Note: the PDK is modified. The flow below ran on IHP SG13G2 with a modified .lib file, in which the cells' delays, pin capacitances and power were randomly rescaled. The results are therefore not those of the original IHP SG13G2. The other PDK files (.lef, .gds, wire RC) are unchanged.

--- config.mk ---
export PLATFORM = ihp-sg13g2
export DESIGN_NAME = gf2m_arith_unit
export DESIGN_NICKNAME = d
export VERILOG_FILES = /design/src/rtl/gf2m_arith_unit.sv
export SDC_FILE = /design/constraint.sdc
export NUM_CORES = 2
export LEC_CHECK = 0
export ABC_AREA = 1
export BUFFER_PORTS_ARGS = -buffer_cell sg13g2_buf_4
export CAP_MARGIN = 10
export CORE_UTILIZATION = 60
export DETAILED_ROUTE_END_ITERATION = 10
export GPL_TIMING_DRIVEN = 0
export LIB_FILES = /design/modified/sg13g2_stdcell_typ_1p20V_25C.lib
export PLACE_DENSITY_LB_ADDON = 0.15
export SLEW_MARGIN = 20
export SYNTH_ARGS = -nofsm -noshare
export SYNTH_HDL_FRONTEND = slang
export SYNTH_SLANG_ARGS = --single-unit
--- constraint.sdc ---
create_clock -name clk -period 4.9 [get_ports clk]
set_input_delay 0.245 -clock clk [delete_from_list [all_inputs] [get_ports clk]]
set_output_delay 0.245 -clock clk [all_outputs]
set_load 0.01 [all_outputs]
--- src/rtl/gf2m_arith_unit.sv ---
// GF(2^M) arithmetic unit: bit-serial MSB-first multiply, single-cycle
// square-and-reduce, and their combinations (MUL, SQR, MSQR, MULSQR).
module gf2m_arith_unit #(
    parameter int             M    = 163,
    parameter logic [M-1:0]   POLY = 163'hC9,
    parameter int             KW   = 8
) (
    input  logic          clk,
    input  logic          rst,
    input  logic          start,
    input  logic [1:0]    op,
    input  logic [KW-1:0] k,
    input  logic [M-1:0]  A,
    input  logic [M-1:0]  B,
    output logic [M-1:0]  C,
    output logic          busy,
    output logic          done
);

    localparam int CW = $clog2(M);

    localparam logic [1:0] OP_MUL    = 2'b00;
    localparam logic [1:0] OP_SQR    = 2'b01;
    localparam logic [1:0] OP_MSQR   = 2'b10;
    localparam logic [1:0] OP_MULSQR = 2'b11;

    typedef enum logic [1:0] {S_IDLE, S_MUL, S_SQ, S_FIN} state_t;

    state_t          state_reg;
    logic [M-1:0]    z_reg;
    logic [M-1:0]    a_reg;
    logic [M-1:0]    b_reg;
    logic [1:0]      op_reg;
    logic [KW-1:0]   k_reg;
    logic [CW-1:0]   bit_cnt_reg;
    logic [KW-1:0]   sq_cnt_reg;

    logic [M-1:0]    z_shift;
    logic [M-1:0]    z_mul_next;
    logic [2*M-2:0]  sq_wide;
    logic [2*M-2:0]  sq_red;
    logic [M-1:0]    z_sq_next;

    // One interleaved multiply step: Z*x mod f, then add A when the current B bit is set
    always_comb begin
        z_shift    = {z_reg[M-2:0], 1'b0} ^ (z_reg[M-1] ? POLY : '0);
        z_mul_next = z_shift ^ (b_reg[bit_cnt_reg] ? a_reg : '0);
    end

    // Squaring in GF(2) is just spreading the bits onto even positions
    generate
        for (genvar gi = 0; gi < M; gi++) begin : g_spread_even
            assign sq_wide[2*gi] = z_reg[gi];
        end
        for (genvar gi = 0; gi < M - 1; gi++) begin : g_spread_odd
            assign sq_wide[2*gi+1] = 1'b0;
        end
    endgenerate

    // Fold the high half back down from the top so every term lands below degree M
    always_comb begin
        sq_red = sq_wide;
        for (int j = 2*M-2; j >= M; j--) begin
            if (sq_red[j]) begin
                sq_red[j-M +: M+1] = sq_red[j-M +: M+1] ^ {1'b1, POLY};
            end
        end
        z_sq_next = sq_red[M-1:0];
    end

    // Control FSM with registered result, busy and done
    always_ff @(posedge clk or negedge rst) begin
        if (!rst) begin
            state_reg   <= S_IDLE;
            z_reg       <= '0;
            a_reg       <= '0;
            b_reg       <= '0;
            op_reg      <= OP_MUL;
            k_reg       <= '0;
            bit_cnt_reg <= '0;
            sq_cnt_reg  <= '0;
            C           <= '0;
            busy        <= 1'b0;
            done        <= 1'b0;
        end else begin
            done <= 1'b0;
            case (state_reg)
                S_IDLE: begin
                    if (start) begin
                        a_reg  <= A;
                        b_reg  <= B;
                        op_reg <= op;
                        k_reg  <= k;
                        busy   <= 1'b1;
                        case (op)
                            OP_MUL, OP_MULSQR: begin
                                z_reg       <= '0;
                                bit_cnt_reg <= CW'(M-1);
                                state_reg   <= S_MUL;
                            end
                            OP_SQR: begin
                                z_reg      <= A;
                                sq_cnt_reg <= KW'(1);
                                state_reg  <= S_SQ;
                            end
                            default: begin
                                z_reg      <= A;
                                sq_cnt_reg <= k;
                                // k=0 still needs one cycle: park in FIN to deliver A
                                state_reg  <= (k == '0) ? S_FIN : S_SQ;
                            end
                        endcase
                    end
                end
                S_MUL: begin
                    z_reg <= z_mul_next;
                    if (bit_cnt_reg == '0) begin
                        if (op_reg == OP_MULSQR && k_reg != '0) begin
                            sq_cnt_reg <= k_reg;
                            state_reg  <= S_SQ;
                        end else begin
                            C         <= z_mul_next;
                            done      <= 1'b1;
                            busy      <= 1'b0;
                            state_reg <= S_IDLE;
                        end
                    end else begin
                        bit_cnt_reg <= bit_cnt_reg - 1'b1;
                    end
                end
                S_SQ: begin
                    z_reg <= z_sq_next;
                    if (sq_cnt_reg == KW'(1)) begin
                        C         <= z_sq_next;
                        done      <= 1'b1;
                        busy      <= 1'b0;
                        state_reg <= S_IDLE;
                    end else begin
                        sq_cnt_reg <= sq_cnt_reg - 1'b1;
                    end
                end
                default: begin
                    C         <= z_reg;
                    done      <= 1'b1;
                    busy      <= 1'b0;
                    state_reg <= S_IDLE;
                end
            endcase
        end
    end

endmodule

--- ihp-sg13g2_excerpts/config.mk ---
# Excerpt of ihp-sg13g2/config.mk
# The design's config.mk overrides what is set with ?=.
export DONT_USE_CELLS += \
sg13g2_lgcp_1 \
sg13g2_sighold \
sg13g2_slgcp_1 \
sg13g2_dfrbp_2
export MIN_ROUTING_LAYER    ?= Metal2
export MAX_ROUTING_LAYER    ?= Metal5
--- ihp-sg13g2_excerpts/tech.lef ---
# Excerpt of ihp-sg13g2/lef/sg13g2_tech.lef
LAYER Metal1
  TYPE ROUTING ;
  DIRECTION HORIZONTAL ;
  PITCH 0.42 ;
  WIDTH 0.16 ;
END Metal1
LAYER Metal2
  TYPE ROUTING ;
  DIRECTION VERTICAL ;
  PITCH 0.48 ;
  WIDTH 0.20 ;
END Metal2
LAYER Metal3
  TYPE ROUTING ;
  DIRECTION HORIZONTAL ;
  PITCH 0.42 ;
  WIDTH 0.20 ;
END Metal3
LAYER Metal4
  TYPE ROUTING ;
  DIRECTION VERTICAL ;
  PITCH 0.48 ;
  WIDTH 0.20 ;
END Metal4
LAYER Metal5
  TYPE ROUTING ;
  DIRECTION HORIZONTAL ;
  PITCH 0.42 ;
  WIDTH 0.20 ;
END Metal5
# Excerpt of ihp-sg13g2/lef/sg13g2_stdcell.lef
SITE CoreSite
  CLASS CORE ;
  SIZE 0.48 BY 3.78 ;
END CoreSite
--- ihp-sg13g2_excerpts/setRC.tcl ---
# Excerpt of ihp-sg13g2/setRC.tcl
# kohm/um and pF/um, for estimates until the routed wires are extracted.
set_layer_rc -layer Metal2 -resistance 2.53519E-03 -capacitance 1.69121E-04
set_layer_rc -layer Metal3 -resistance 1.54329E-03 -capacitance 1.82832E-04
set_layer_rc -layer Metal4 -resistance 6.31424E-04 -capacitance 1.66454E-04
set_layer_rc -layer Metal5 -resistance 6.84051E-04 -capacitance 8.57431E-05
set_wire_rc -signal -resistance 2.07259E-03 -capacitance 1.73072E-04
set_wire_rc -clock -resistance 2.48603E-03 -capacitance 1.44812E-04
--- ihp-sg13g2_excerpts/modified/cells.lib ---
/* modified .lib: these are not the original PDK's values */
/* An excerpt, not the whole library; the values are the modified ones that the flow read. Cells:
   for some kinds of gate, the type with the most instances after synthesis. It also covers part of
   the worst setup path after synthesis. Delay tables are given for some arcs of that path, cut to
   the rows and columns near its slews and loads. Where several tables fit an arc's edges, the
   slowest sets its delay; tables that set no delay on this path are left out. The other tables are
   samples, cut to their first index points. Everything else is left out. */
/* /design/modified/sg13g2_stdcell_typ_1p20V_25C.lib (modified) */
library (sg13g2_stdcell_typ_1p20V_25C) {
  delay_model : table_lookup;
  capacitive_load_unit (1,pf);
  leakage_power_unit : "1pW";
  time_unit : "1ns";
  voltage_unit : "1V";
  input_threshold_pct_fall : 50;
  input_threshold_pct_rise : 50;
  nom_voltage : 1.2;
  output_threshold_pct_fall : 50;
  output_threshold_pct_rise : 50;
  slew_lower_threshold_pct_fall : 20;
  slew_lower_threshold_pct_rise : 20;
  slew_upper_threshold_pct_fall : 80;
  slew_upper_threshold_pct_rise : 80;
  power_lut_template (POWER_7x7ds1) {
    variable_1 : input_transition_time;
    variable_2 : total_output_net_capacitance;
  }
  lu_table_template (TIMING_DELAY_7x7ds1) {
    variable_1 : input_net_transition;
    variable_2 : total_output_net_capacitance;
  }
  power_lut_template (passive_POWER_7x1ds1) {
    variable_1 : input_transition_time;
  }
  cell (sg13g2_a21oi_1) {
    area : 9.072;
    cell_leakage_power : 62.9624;
    pin (Y) {
      direction : "output";
      function : "!((A1*A2)+B1)";
      max_capacitance : 0.3;
    }
    pin (A1) {
      direction : "input";
      capacitance : 0.00388796;
    }
    pin (A2) {
      direction : "input";
      capacitance : 0.00393384;
    }
    pin (B1) {
      direction : "input";
      capacitance : 0.00371299;
    }
  }
  cell (sg13g2_a21oi_2) {
    area : 14.5152;
    pin (Y) {
      direction : "output";
      function : "!((A1*A2)+B1)";
      max_capacitance : 0.6;
      timing () {
        related_pin : "B1";
        timing_sense : negative_unate;
        timing_type : combinational;
        when : "(A1 * !A2)";
        cell_rise (TIMING_DELAY_7x7ds1) {
          index_1 ("0.0186, 0.0966");
          index_2 ("0.001, 0.0468, 0.078");
          values ( \
            "0.0639167, 0.281745, 0.425694", \
            "0.105026, 0.33777, 0.48209" \
          );
        }
      }
    }
    pin (A1) {
      direction : "input";
      capacitance : 0.00749882;
    }
    pin (A2) {
      direction : "input";
      capacitance : 0.00784356;
    }
    pin (B1) {
      direction : "input";
      capacitance : 0.00727574;
    }
  }
  cell (sg13g2_and2_1) {
    area : 9.072;
    cell_leakage_power : 123.849;
    pin (X) {
      direction : "output";
      function : "(A*B)";
      max_capacitance : 0.3;
      timing () {
        related_pin : "A";
        timing_sense : positive_unate;
        timing_type : combinational;
        cell_rise (TIMING_DELAY_7x7ds1) {
          index_1 ("0.0186, 0.0966");
          index_2 ("0.001, 0.0234");
          values ( \
            "0.0868497, 0.176957", \
            "0.129018, 0.220401" \
          );
        }
      }
    }
    pin (A) {
      direction : "input";
      capacitance : 0.00289852;
    }
    pin (B) {
      direction : "input";
      capacitance : 0.00289118;
    }
  }
  cell (sg13g2_buf_1) {
    area : 7.2576;
    cell_leakage_power : 109.214;
    pin (X) {
      direction : "output";
      function : "A";
      max_capacitance : 0.3;
    }
    pin (A) {
      direction : "input";
      capacitance : 0.00203705;
    }
  }
  cell (sg13g2_buf_8) {
    area : 23.5872;
    pin (X) {
      direction : "output";
      function : "A";
      max_capacitance : 2.4;
      timing () {
        related_pin : "A";
        timing_sense : positive_unate;
        timing_type : combinational;
        cell_rise (TIMING_DELAY_7x7ds1) {
          index_1 ("0.0186, 0.0966, 0.174");
          index_2 ("0.001, 0.1872");
          values ( \
            "0.0882752, 0.203363", \
            "0.148012, 0.264958", \
            "0.186876, 0.306924" \
          );
        }
      }
    }
    pin (A) {
      direction : "input";
      capacitance : 0.0077092;
    }
  }
  cell (sg13g2_dfrbpq_1) {
    area : 48.9888;
    cell_leakage_power : 418.623;
    pin (Q) {
      direction : "output";
      function : "IQ";
      max_capacitance : 0.3;
      timing () {
        related_pin : "CLK";
        timing_sense : non_unate;
        timing_type : rising_edge;
        cell_rise (TIMING_DELAY_7x7ds1) {
          index_1 ("0.0186, 0.0966");
          index_2 ("0.001, 0.0234");
          values ( \
            "0.24072, 0.341196", \
            "0.29858, 0.399941" \
          );
        }
      }
    }
    pin (CLK) {
      direction : "input";
      capacitance : 0.00279738;
      internal_power () {
        rise_power (passive_POWER_7x1ds1) {
          index_1 ("0.0186, 0.0966, 0.174");
          values ( \
            "0.01889, 0.0182295, 0.0182746" \
          );
        }
      }
    }
    pin (D) {
      direction : "input";
      capacitance : 0.00143382;
    }
    pin (RESET_B) {
      direction : "input";
      capacitance : 0.00513753;
    }
    ff (IQ,IQN) {
      clear : "RESET_B'";
      clocked_on : "CLK";
      next_state : "D";
    }
  }
  cell (sg13g2_inv_1) {
    area : 5.4432;
    cell_leakage_power : 65.5233;
    pin (Y) {
      direction : "output";
      function : "!(A)";
      max_capacitance : 0.3;
      timing () {
        related_pin : "A";
        timing_sense : negative_unate;
        timing_type : combinational;
        cell_rise (TIMING_DELAY_7x7ds1) {
          index_1 ("0.0186, 0.0966");
          index_2 ("0.001, 0.0234, 0.039");
          values ( \
            "0.0401012, 0.165549, 0.249867", \
            "0.0776751, 0.248389, 0.336067" \
          );
        }
      }
    }
    pin (A) {
      direction : "input";
      capacitance : 0.0025807;
    }
  }
  cell (sg13g2_mux2_1) {
    area : 18.144;
    cell_leakage_power : 248.802;
    pin (X) {
      direction : "output";
      function : "(!S*A0)+(S*A1)";
      max_capacitance : 0.3;
      timing () {
        related_pin : "A0";
        timing_sense : positive_unate;
        timing_type : combinational;
        cell_rise (TIMING_DELAY_7x7ds1) {
          index_1 ("0.0186, 0.0966");
          index_2 ("0.001, 0.0234");
          values ( \
            "0.148526, 0.281291", \
            "0.215291, 0.348682" \
          );
        }
      }
    }
    pin (A0) {
      direction : "input";
      capacitance : 0.00250249;
    }
    pin (A1) {
      direction : "input";
      capacitance : 0.00259615;
    }
    pin (S) {
      direction : "input";
      capacitance : 0.00454528;
    }
  }
  cell (sg13g2_nand2_1) {
    area : 7.2576;
    cell_leakage_power : 59.3093;
    pin (Y) {
      direction : "output";
      function : "!(A*B)";
      max_capacitance : 0.3;
    }
    pin (A) {
      direction : "input";
      capacitance : 0.00334768;
    }
    pin (B) {
      direction : "input";
      capacitance : 0.00345462;
    }
  }
  cell (sg13g2_nand3_1) {
    area : 9.072;
    pin (Y) {
      direction : "output";
      function : "!(A*B*C)";
      max_capacitance : 0.3;
      timing () {
        related_pin : "B";
        timing_sense : negative_unate;
        timing_type : combinational;
        cell_fall (TIMING_DELAY_7x7ds1) {
          index_1 ("0.0186, 0.0966");
          index_2 ("0.001, 0.0234");
          values ( \
            "0.093834, 0.332012", \
            "0.13957, 0.392594" \
          );
        }
      }
    }
    pin (A) {
      direction : "input";
      capacitance : 0.00334053;
    }
    pin (B) {
      direction : "input";
      capacitance : 0.00349101;
    }
    pin (C) {
      direction : "input";
      capacitance : 0.00345584;
    }
  }
  cell (sg13g2_nor2_1) {
    area : 7.2576;
    cell_leakage_power : 53.9003;
    pin (Y) {
      direction : "output";
      function : "!(A+B)";
      max_capacitance : 0.3;
      internal_power () {
        related_pin : "B";
        rise_power (POWER_7x7ds1) {
          index_1 ("0.0186, 0.0966, 0.174");
          index_2 ("0.001, 0.0234");
          values ( \
            "0.00347819, 0.00412875", \
            "0.0033483, 0.00373434", \
            "0.00358824, 0.0036999" \
          );
        }
      }
    }
    pin (A) {
      direction : "input";
      capacitance : 0.00282783;
    }
    pin (B) {
      direction : "input";
      capacitance : 0.00271473;
    }
  }
  cell (sg13g2_nor2b_1) {
    area : 9.072;
    pin (Y) {
      direction : "output";
      function : "!(A+!B_N)";
      max_capacitance : 0.3;
      timing () {
        related_pin : "A";
        timing_sense : negative_unate;
        timing_type : combinational;
        cell_fall (TIMING_DELAY_7x7ds1) {
          index_1 ("0.0966, 0.174");
          index_2 ("0.001, 0.0234");
          values ( \
            "0.0667728, 0.185671", \
            "0.084446, 0.238933" \
          );
        }
      }
    }
    pin (A) {
      direction : "input";
      capacitance : 0.00271884;
    }
    pin (B_N) {
      direction : "input";
      capacitance : 0.00210731;
    }
  }
  cell (sg13g2_o21ai_1) {
    area : 9.072;
    cell_leakage_power : 149.435;
    pin (Y) {
      direction : "output";
      function : "!((A1+A2)*B1)";
      max_capacitance : 0.3;
      timing () {
        related_pin : "A1";
        timing_sense : negative_unate;
        timing_type : combinational;
        cell_rise (TIMING_DELAY_7x7ds1) {
          index_1 ("0.0186, 0.0966, 0.174");
          index_2 ("0.001, 0.0234, 0.039");
          values ( \
            "0.0802098, 0.268352, 0.397181", \
            "0.114418, 0.307238, 0.436406", \
            "0.136661, 0.340518, 0.470159" \
          );
        }
      }
      internal_power () {
        related_pin : "B1";
        rise_power (POWER_7x7ds1) {
          index_1 ("0.0186, 0.0966");
          index_2 ("0.001, 0.0234, 0.039");
          values ( \
            "0.00203685, 0.00265452, 0.00264535", \
            "0.00185239, 0.00237064, 0.00241751" \
          );
        }
      }
    }
    pin (A1) {
      direction : "input";
      capacitance : 0.00296696;
    }
    pin (A2) {
      direction : "input";
      capacitance : 0.00293973;
    }
    pin (B1) {
      direction : "input";
      capacitance : 0.00282447;
    }
  }
  cell (sg13g2_or2_1) {
    area : 9.072;
    cell_leakage_power : 98.8097;
    pin (X) {
      direction : "output";
      function : "(A+B)";
      max_capacitance : 0.3;
      timing () {
        related_pin : "A";
        timing_sense : positive_unate;
        timing_type : combinational;
        cell_rise (TIMING_DELAY_7x7ds1) {
          index_1 ("0.0186, 0.0966");
          index_2 ("0.001, 0.0234, 0.039");
          values ( \
            "0.0682037, 0.148033, 0.200587", \
            "0.113172, 0.193634, 0.246252" \
          );
        }
      }
    }
    pin (A) {
      direction : "input";
      capacitance : 0.00308594;
    }
    pin (B) {
      direction : "input";
      capacitance : 0.0028714;
    }
  }
  cell (sg13g2_xor2_1) {
    area : 14.5152;
    cell_leakage_power : 188.513;
    pin (X) {
      direction : "output";
      function : "(A^B)";
      max_capacitance : 0.3;
      timing () {
        related_pin : "A";
        timing_sense : non_unate;
        timing_type : combinational;
        cell_rise (TIMING_DELAY_7x7ds1) {
          index_1 ("0.0186, 0.0966");
          index_2 ("0.001, 0.0234, 0.039");
          values ( \
            "0.108056, 0.350827, 0.517101", \
            "0.160705, 0.411731, 0.578546" \
          );
        }
      }
    }
    pin (A) {
      direction : "input";
      capacitance : 0.00654961;
    }
    pin (B) {
      direction : "input";
      capacitance : 0.0058546;
    }
  }
}
# results with the modified .lib
# Cells and area after synthesis, for the excerpt's cell types
synth_cell_usage:
  columns: ["lib_cell", "count", "area_um2"]
  rows:
  - ["o21ai_1", 1074, 9743.3]
  - ["dfrbpq_1", 682, 33410.4]
  - ["nor2_1", 564, 4093.3]
  - ["nand2_1", 541, 3926.4]
  - ["buf_1", 330, 2395.0]
  - ["inv_1", 293, 1594.9]
  - ["nor2b_1", 285, 2585.5]
  - ["a21oi_1", 271, 2458.5]
  - ["mux2_1", 150, 2721.6]
  - ["and2_1", 125, 1134.0]
  - ["xor2_1", 64, 929.0]
  - ["buf_8", 44, 1037.8]
  - ["nand3_1", 19, 172.4]
  - ["or2_1", 4, 36.3]
  - ["a21oi_2", 2, 29.0]
  - ["types not in the excerpt (18)", 275, 3534.4]
  - ["total", 4723, 69801.7]

# Worst setup path after synthesis, arc by arc
# No wires, ideal clock.
synth_path_start:
  path_type: "flip-flop to flip-flop"
  launch_clock_arrival_ns: 0.0000
synth_path_arcs:
  columns: ["lib_cell", "pins", "edges", "input_slew_ns", "fanout", "output_load_pF", "cell_delay_ns", "t_out_ns"]
  rows:
  - ["dfrbpq_1", "CLK->Q", "rise->rise", 0.0000, 1, 0.0156, 0.2923, 0.2923]
  - ["buf_16", "A->X", "rise->rise", 0.1127, 5, 0.0500, 0.1716, 0.4639]
  - ["buf_16", "A->X", "rise->rise", 0.0482, 10, 0.0551, 0.1280, 0.5919]
  - ["and2_1", "A->X", "rise->rise", 0.0456, 1, 0.0078, 0.1291, 0.7210]
  - ["buf_8", "A->X", "rise->rise", 0.0600, 6, 0.0178, 0.1305, 0.8515]
  - ["o21ai_1", "B1->Y", "rise->fall", 0.0385, 1, 0.0071, 0.0756, 0.9271]
  - ["a21oi_2", "B1->Y", "fall->rise", 0.0764, 1, 0.0028, 0.1034, 1.0304]
  - ["nor2_1", "A->Y", "rise->fall", 0.0757, 1, 0.0033, 0.0794, 1.1098]
  - ["nand2_1", "A->Y", "fall->rise", 0.0503, 1, 0.0029, 0.0659, 1.1757]
  - ["o21ai_1", "B1->Y", "rise->fall", 0.0566, 1, 0.0028, 0.0587, 1.2343]
  - ["o21ai_1", "A2->Y", "fall->rise", 0.0513, 1, 0.0036, 0.1074, 1.3418]
  - ["nand3_1", "B->Y", "rise->fall", 0.0922, 1, 0.0032, 0.1616, 1.5034]
  - ["buf_4", "A->X", "fall->fall", 0.1115, 9, 0.0293, 0.1969, 1.7003]
  - ["o21ai_1", "B1->Y", "fall->rise", 0.0628, 1, 0.0078, 0.0802, 1.7805]
  - ["buf_8", "A->X", "rise->rise", 0.1404, 7, 0.0626, 0.2093, 1.9898]
  - ["buf_16", "A->X", "rise->rise", 0.0770, 7, 0.1092, 0.1673, 2.1570]
  - ["buf_16", "A->X", "rise->rise", 0.0679, 10, 0.0535, 0.1426, 2.2996]
  - ["nor2_2", "B->Y", "rise->fall", 0.0463, 2, 0.0057, 0.0524, 2.3520]
  - ["and2_1", "A->X", "fall->fall", 0.0509, 1, 0.0029, 0.0983, 2.4503]
  - ["o21ai_1", "A1->Y", "fall->rise", 0.0305, 2, 0.0056, 0.1240, 2.5744]
  - ["nor2b_1", "A->Y", "rise->fall", 0.1171, 1, 0.0028, 0.0816, 2.6560]
  - ["o21ai_1", "A2->Y", "fall->rise", 0.0539, 1, 0.0014, 0.0898, 2.7458]
synth_capture:
  t_arrival_ns: 2.7458
  required_time_ns: 4.6931
  setup_slack_ns: 1.9473

# results with the modified .lib
==> flow_metrics.py <==
metrics = {
    "critical_path": {
        "cp-end-kind": "flip-flop",
        "r2r_start": "bit_cnt_reg[2]$_DFFE_PN0P_",
        "worst-path-max-fanout": 8,
        "cp.required_ns": 5.26,
        "cp-start-kind": "flip-flop",
        "crit_start": "bit_cnt_reg[2]$_DFFE_PN0P_",
        "arrival_ns": 5.23,
        "crit_type": "flip-flop to flip-flop",
    },
    "clocking": {
        "cts.sinks": 682,
        "htreeDepth": 4,
        "cts_buffers": 103,
        "clk_latency_ns": 0.60,
        "clockBufferDepth": 3,
        "root_buffer": "buf_16",
        "cts_tree": "done",
        "path_clk_slew_ns": 0.04,
    },
    "synth": {
        "ys_seq_area_share_pct": 47.9,
        "synth_cell_types": 33,
        "synth_seq_cells": 682,
        "syn-instance-count": 4723,
        "synth_top_area_share_pct": 47.9,
        "synth_area_leaders": "dfrbpq_1, o21ai_1, nor2_1, nand2_1, mux2_1",
        "netlist_area_mm2": 0.0698,
        "yosysWarnings": 1,
        "syn_nets": 5062,
        "synth_area_leader_cell": "dfrbpq_1",
        "avgSynthCellArea_um2": 14.8,
        "synthFlopType": "dfrbpq_1",
    },
    "power": {
        "p_per_area_mw_per_mm2": 462,
        "ir_worst_vdd_mv": 6.68,
        "p_leak_nw": 2440,
    },
    "cells_and_area": {
        "seqCellArea_mm2": 0.0334,
        "fill_cells": 4385,
        "n_antenna_cell": 0,
        "nets": 6371,
        "fin_cells": 6041,
        "multiInputGateArea_mm2": 0.0300,
        "final_area_mm2": 0.0908,
        "syn_to_final_growth_pct": 30.1,
        "drive_above_1_share_pct": 14.7,
    },
    "global_routing": {
        "grt_pass1_wl_um": 325000,
        "antenna_found_initial": 1,
        "grt_pass1_vias": 38900,
        "grt_overflow_total": 0,
        "grt_usage_pct": 20.4,
        "grt_max_degree": 17,
    },
    "timing": {
        "finalHoldViolCount": 0,
        "tightest_slew_ns": 0.871,
        "finClkSkew_ns": 0.0214,
        "drv_slew": 0,
        "relSlewSlack_pct": 65.2,
        "max_clock_freq_ghz": 0.205,
        "setup_violations": 0,
        "finalCriticalPeriod_ns": 4.87,
        "fanout_violations": 1,
        "post-route-period-util_pct": 99.4,
    },
    "placement": {
        "post-place-cells": 5587,
        "placed_area_mm2": 0.0797,
        "gp_congestion": 0.594,
        "placement.io_buffers": 502,
        "hpwl_um": 169000,
    },
    "routing": {
        "via_per_inst": 6.93,
        "wl_per_cell_um": 38.5,
        "wirelength_um": 233000,
        "vias": 41900,
        "firstDrtPassIters": 5,
        "first_iter_violations": 4447,
        "drc": 0,
        "ant_nets": 0,
    },
    "floorplanning": {
        "die_area_mm2": 0.141,
        "ios": 504,
        "start_util_pct": 60.9,
        "die_x_um": 376,
        "rows": 89,
        "core_mm2": 0.115,
        "die_h_um": 376,
        "tap_cells": 0,
    },
    "outcome": {
        "violations": "max-fanout violations",
        "outcome": "complete, but fails checks",
    },
    "min_path": {
        "hp-class": "input port to flip-flop",
        "hp-start": "op[0]",
    },
    "flow_run": {
        "cap_viol_max_count": 0,
    },
}
[per-stage QoR]
stage	setup TNS [ns]	util (%)	setup WS [ns]	power, mW	hold slack (ns)
6_report	0	79.2	0.0277	42.0	0.146
5_1_grt	-2.65	79.2	-0.0820	43.1	0.0684
4_1_cts	0	79.0	0.0264	40.9	0.0643
3_5_place_dp	-381.90	69.5	-1.64	34.6	0.465
3_3_place_gp	-1917.24	67.2	-3.31	33.9	0.458
2_1_floorplan	0	-	1.95	29.2	0.394
[synthesized netlist by cell type (58+ instances only)]
master	n
a21oi_1	271
and2_1	125
buf_1	330
dfrbpq_1	682
inv_1	293
mux2_1	150
nand2_1	541
nor2_1	564
nor2_2	78
nor2b_1	285
nor3_1	58
o21ai_1	1074
xor2_1	64
[cell families (layout without fill, tap and decap cells)]
group | after synthesis | count (layout) | synth area share [%]
compound gates | 1358 | 1358 | 17.7
flops | 682 | 682 | 47.9
simple gates | 1693 | 1693 | 19.4
mux | 150 | 150 | 3.90
buf+inv | 749 | 2067 | 9.23
xor+xnor | 91 | 91 | 1.89
[final timing paths]
check	endpoint	slack, ns	cells past startpoint
max	C[103]$_DFFE_PN0P_	0.03	25
min	op_reg[0]$_DFFE_PN0P_	0.15	2
max reg2reg	C[103]$_DFFE_PN0P_	0.03	25
min reg2reg	op_reg[1]$_DFFE_PN0P_	0.49	2
max in group asynchronous	b_reg[140]$_DFFE_PN0P_	2.02	7
min in group asynchronous	a_reg[33]$_DFFE_PN0P_	1.06	4
[cell type report]
type / count / area share, %
buffer: 440 / 5.15
clock buffer: 114 / 5.69
inverter: 309 / 1.95
multi-input combinational: 3292 / 33.1
sequential: 682 / 36.8
timing repair buffer: 1204 / 17.3
[critical path, cell delays in order (launching register included)]
cell and delay [ns]:
dfrbpq_1 0.29, buf_8 0.17, inv_8 0.07, buf_16 0.13, buf_8 0.16, buf_16 0.17, buf_8 0.16, nor2_1 0.10
o21ai_1 0.32, o21ai_1 0.24, o21ai_1 0.31, o21ai_1 0.22, nor2_2 0.18, nor2_2 0.13, nor2_1 0.14, nor2_1 0.10
o21ai_1 0.19, buf_8 0.23, buf_1 0.17, buf_8 0.15, buf_4 0.21, nor2b_1 0.12, and2_1 0.12, o21ai_1 0.21
nor2_1 0.20, nor2_1 0.14
[layer usage]
| metal | up-vias | routed length, um | global-route usage [%] |
|---|---|---|---|
| Metal1 | 18500 | - | - |
| Metal2 | 19600 | 99600 | 47.3 |
| Metal3 | 3461 | 96400 | 30.7 |
| Metal4 | 274 | 34200 | 5.57 |
| Metal5 | - | 2390 | 0.204 |
[placed cells by master (no fill, tap or decap), types with 4 or more instances in the layout]
| master | instances |
|---|---|
| inv_2 | 7 |
| nor2b_2 | 8 |
| nor3_1 | 55 |
| buf_1 | 654 |
| a221oi_1 | 8 |
| buf_8 | 53 |
| nor2_1 | 557 |
| nand2_1 | 541 |
| inv_1 | 293 |
| nand3_1 | 19 |
| nor2b_1 | 278 |
| a21oi_2 | 6 |
| nand2b_1 | 8 |
| buf_16 | 129 |
| o21ai_1 | 1074 |
| buf_4 | 538 |
| buf_2 | 49 |
| inv_8 | 4 |
| nor3_2 | 4 |
| or2_1 | 4 |
| dfrbpq_1 | 682 |
| mux2_1 | 150 |
| xor2_1 | 64 |
| nor4_1 | 6 |
| and2_1 | 125 |
| dlygate4sd3_1 | 335 |
| inv_4 | 5 |
| nor2_2 | 85 |
| xnor2_1 | 27 |
| a21oi_1 | 267 |
[timing repair]
action,in CTS,in global routing
gates cloned,0,0
pin swaps,2,11
setup endpoints to repair,324,291
gates resized for setup,47,54
hold endpoints to repair,335,0
setup buffers,1,4
hold buffers,335,0
[power by group]
group,internal [mW],switching [mW]
clock network,4.34,1.76
logic,7.33,8.46
registers,19.3,0.795
total,30.9,11.0
Power figures use the tool's default switching activity.
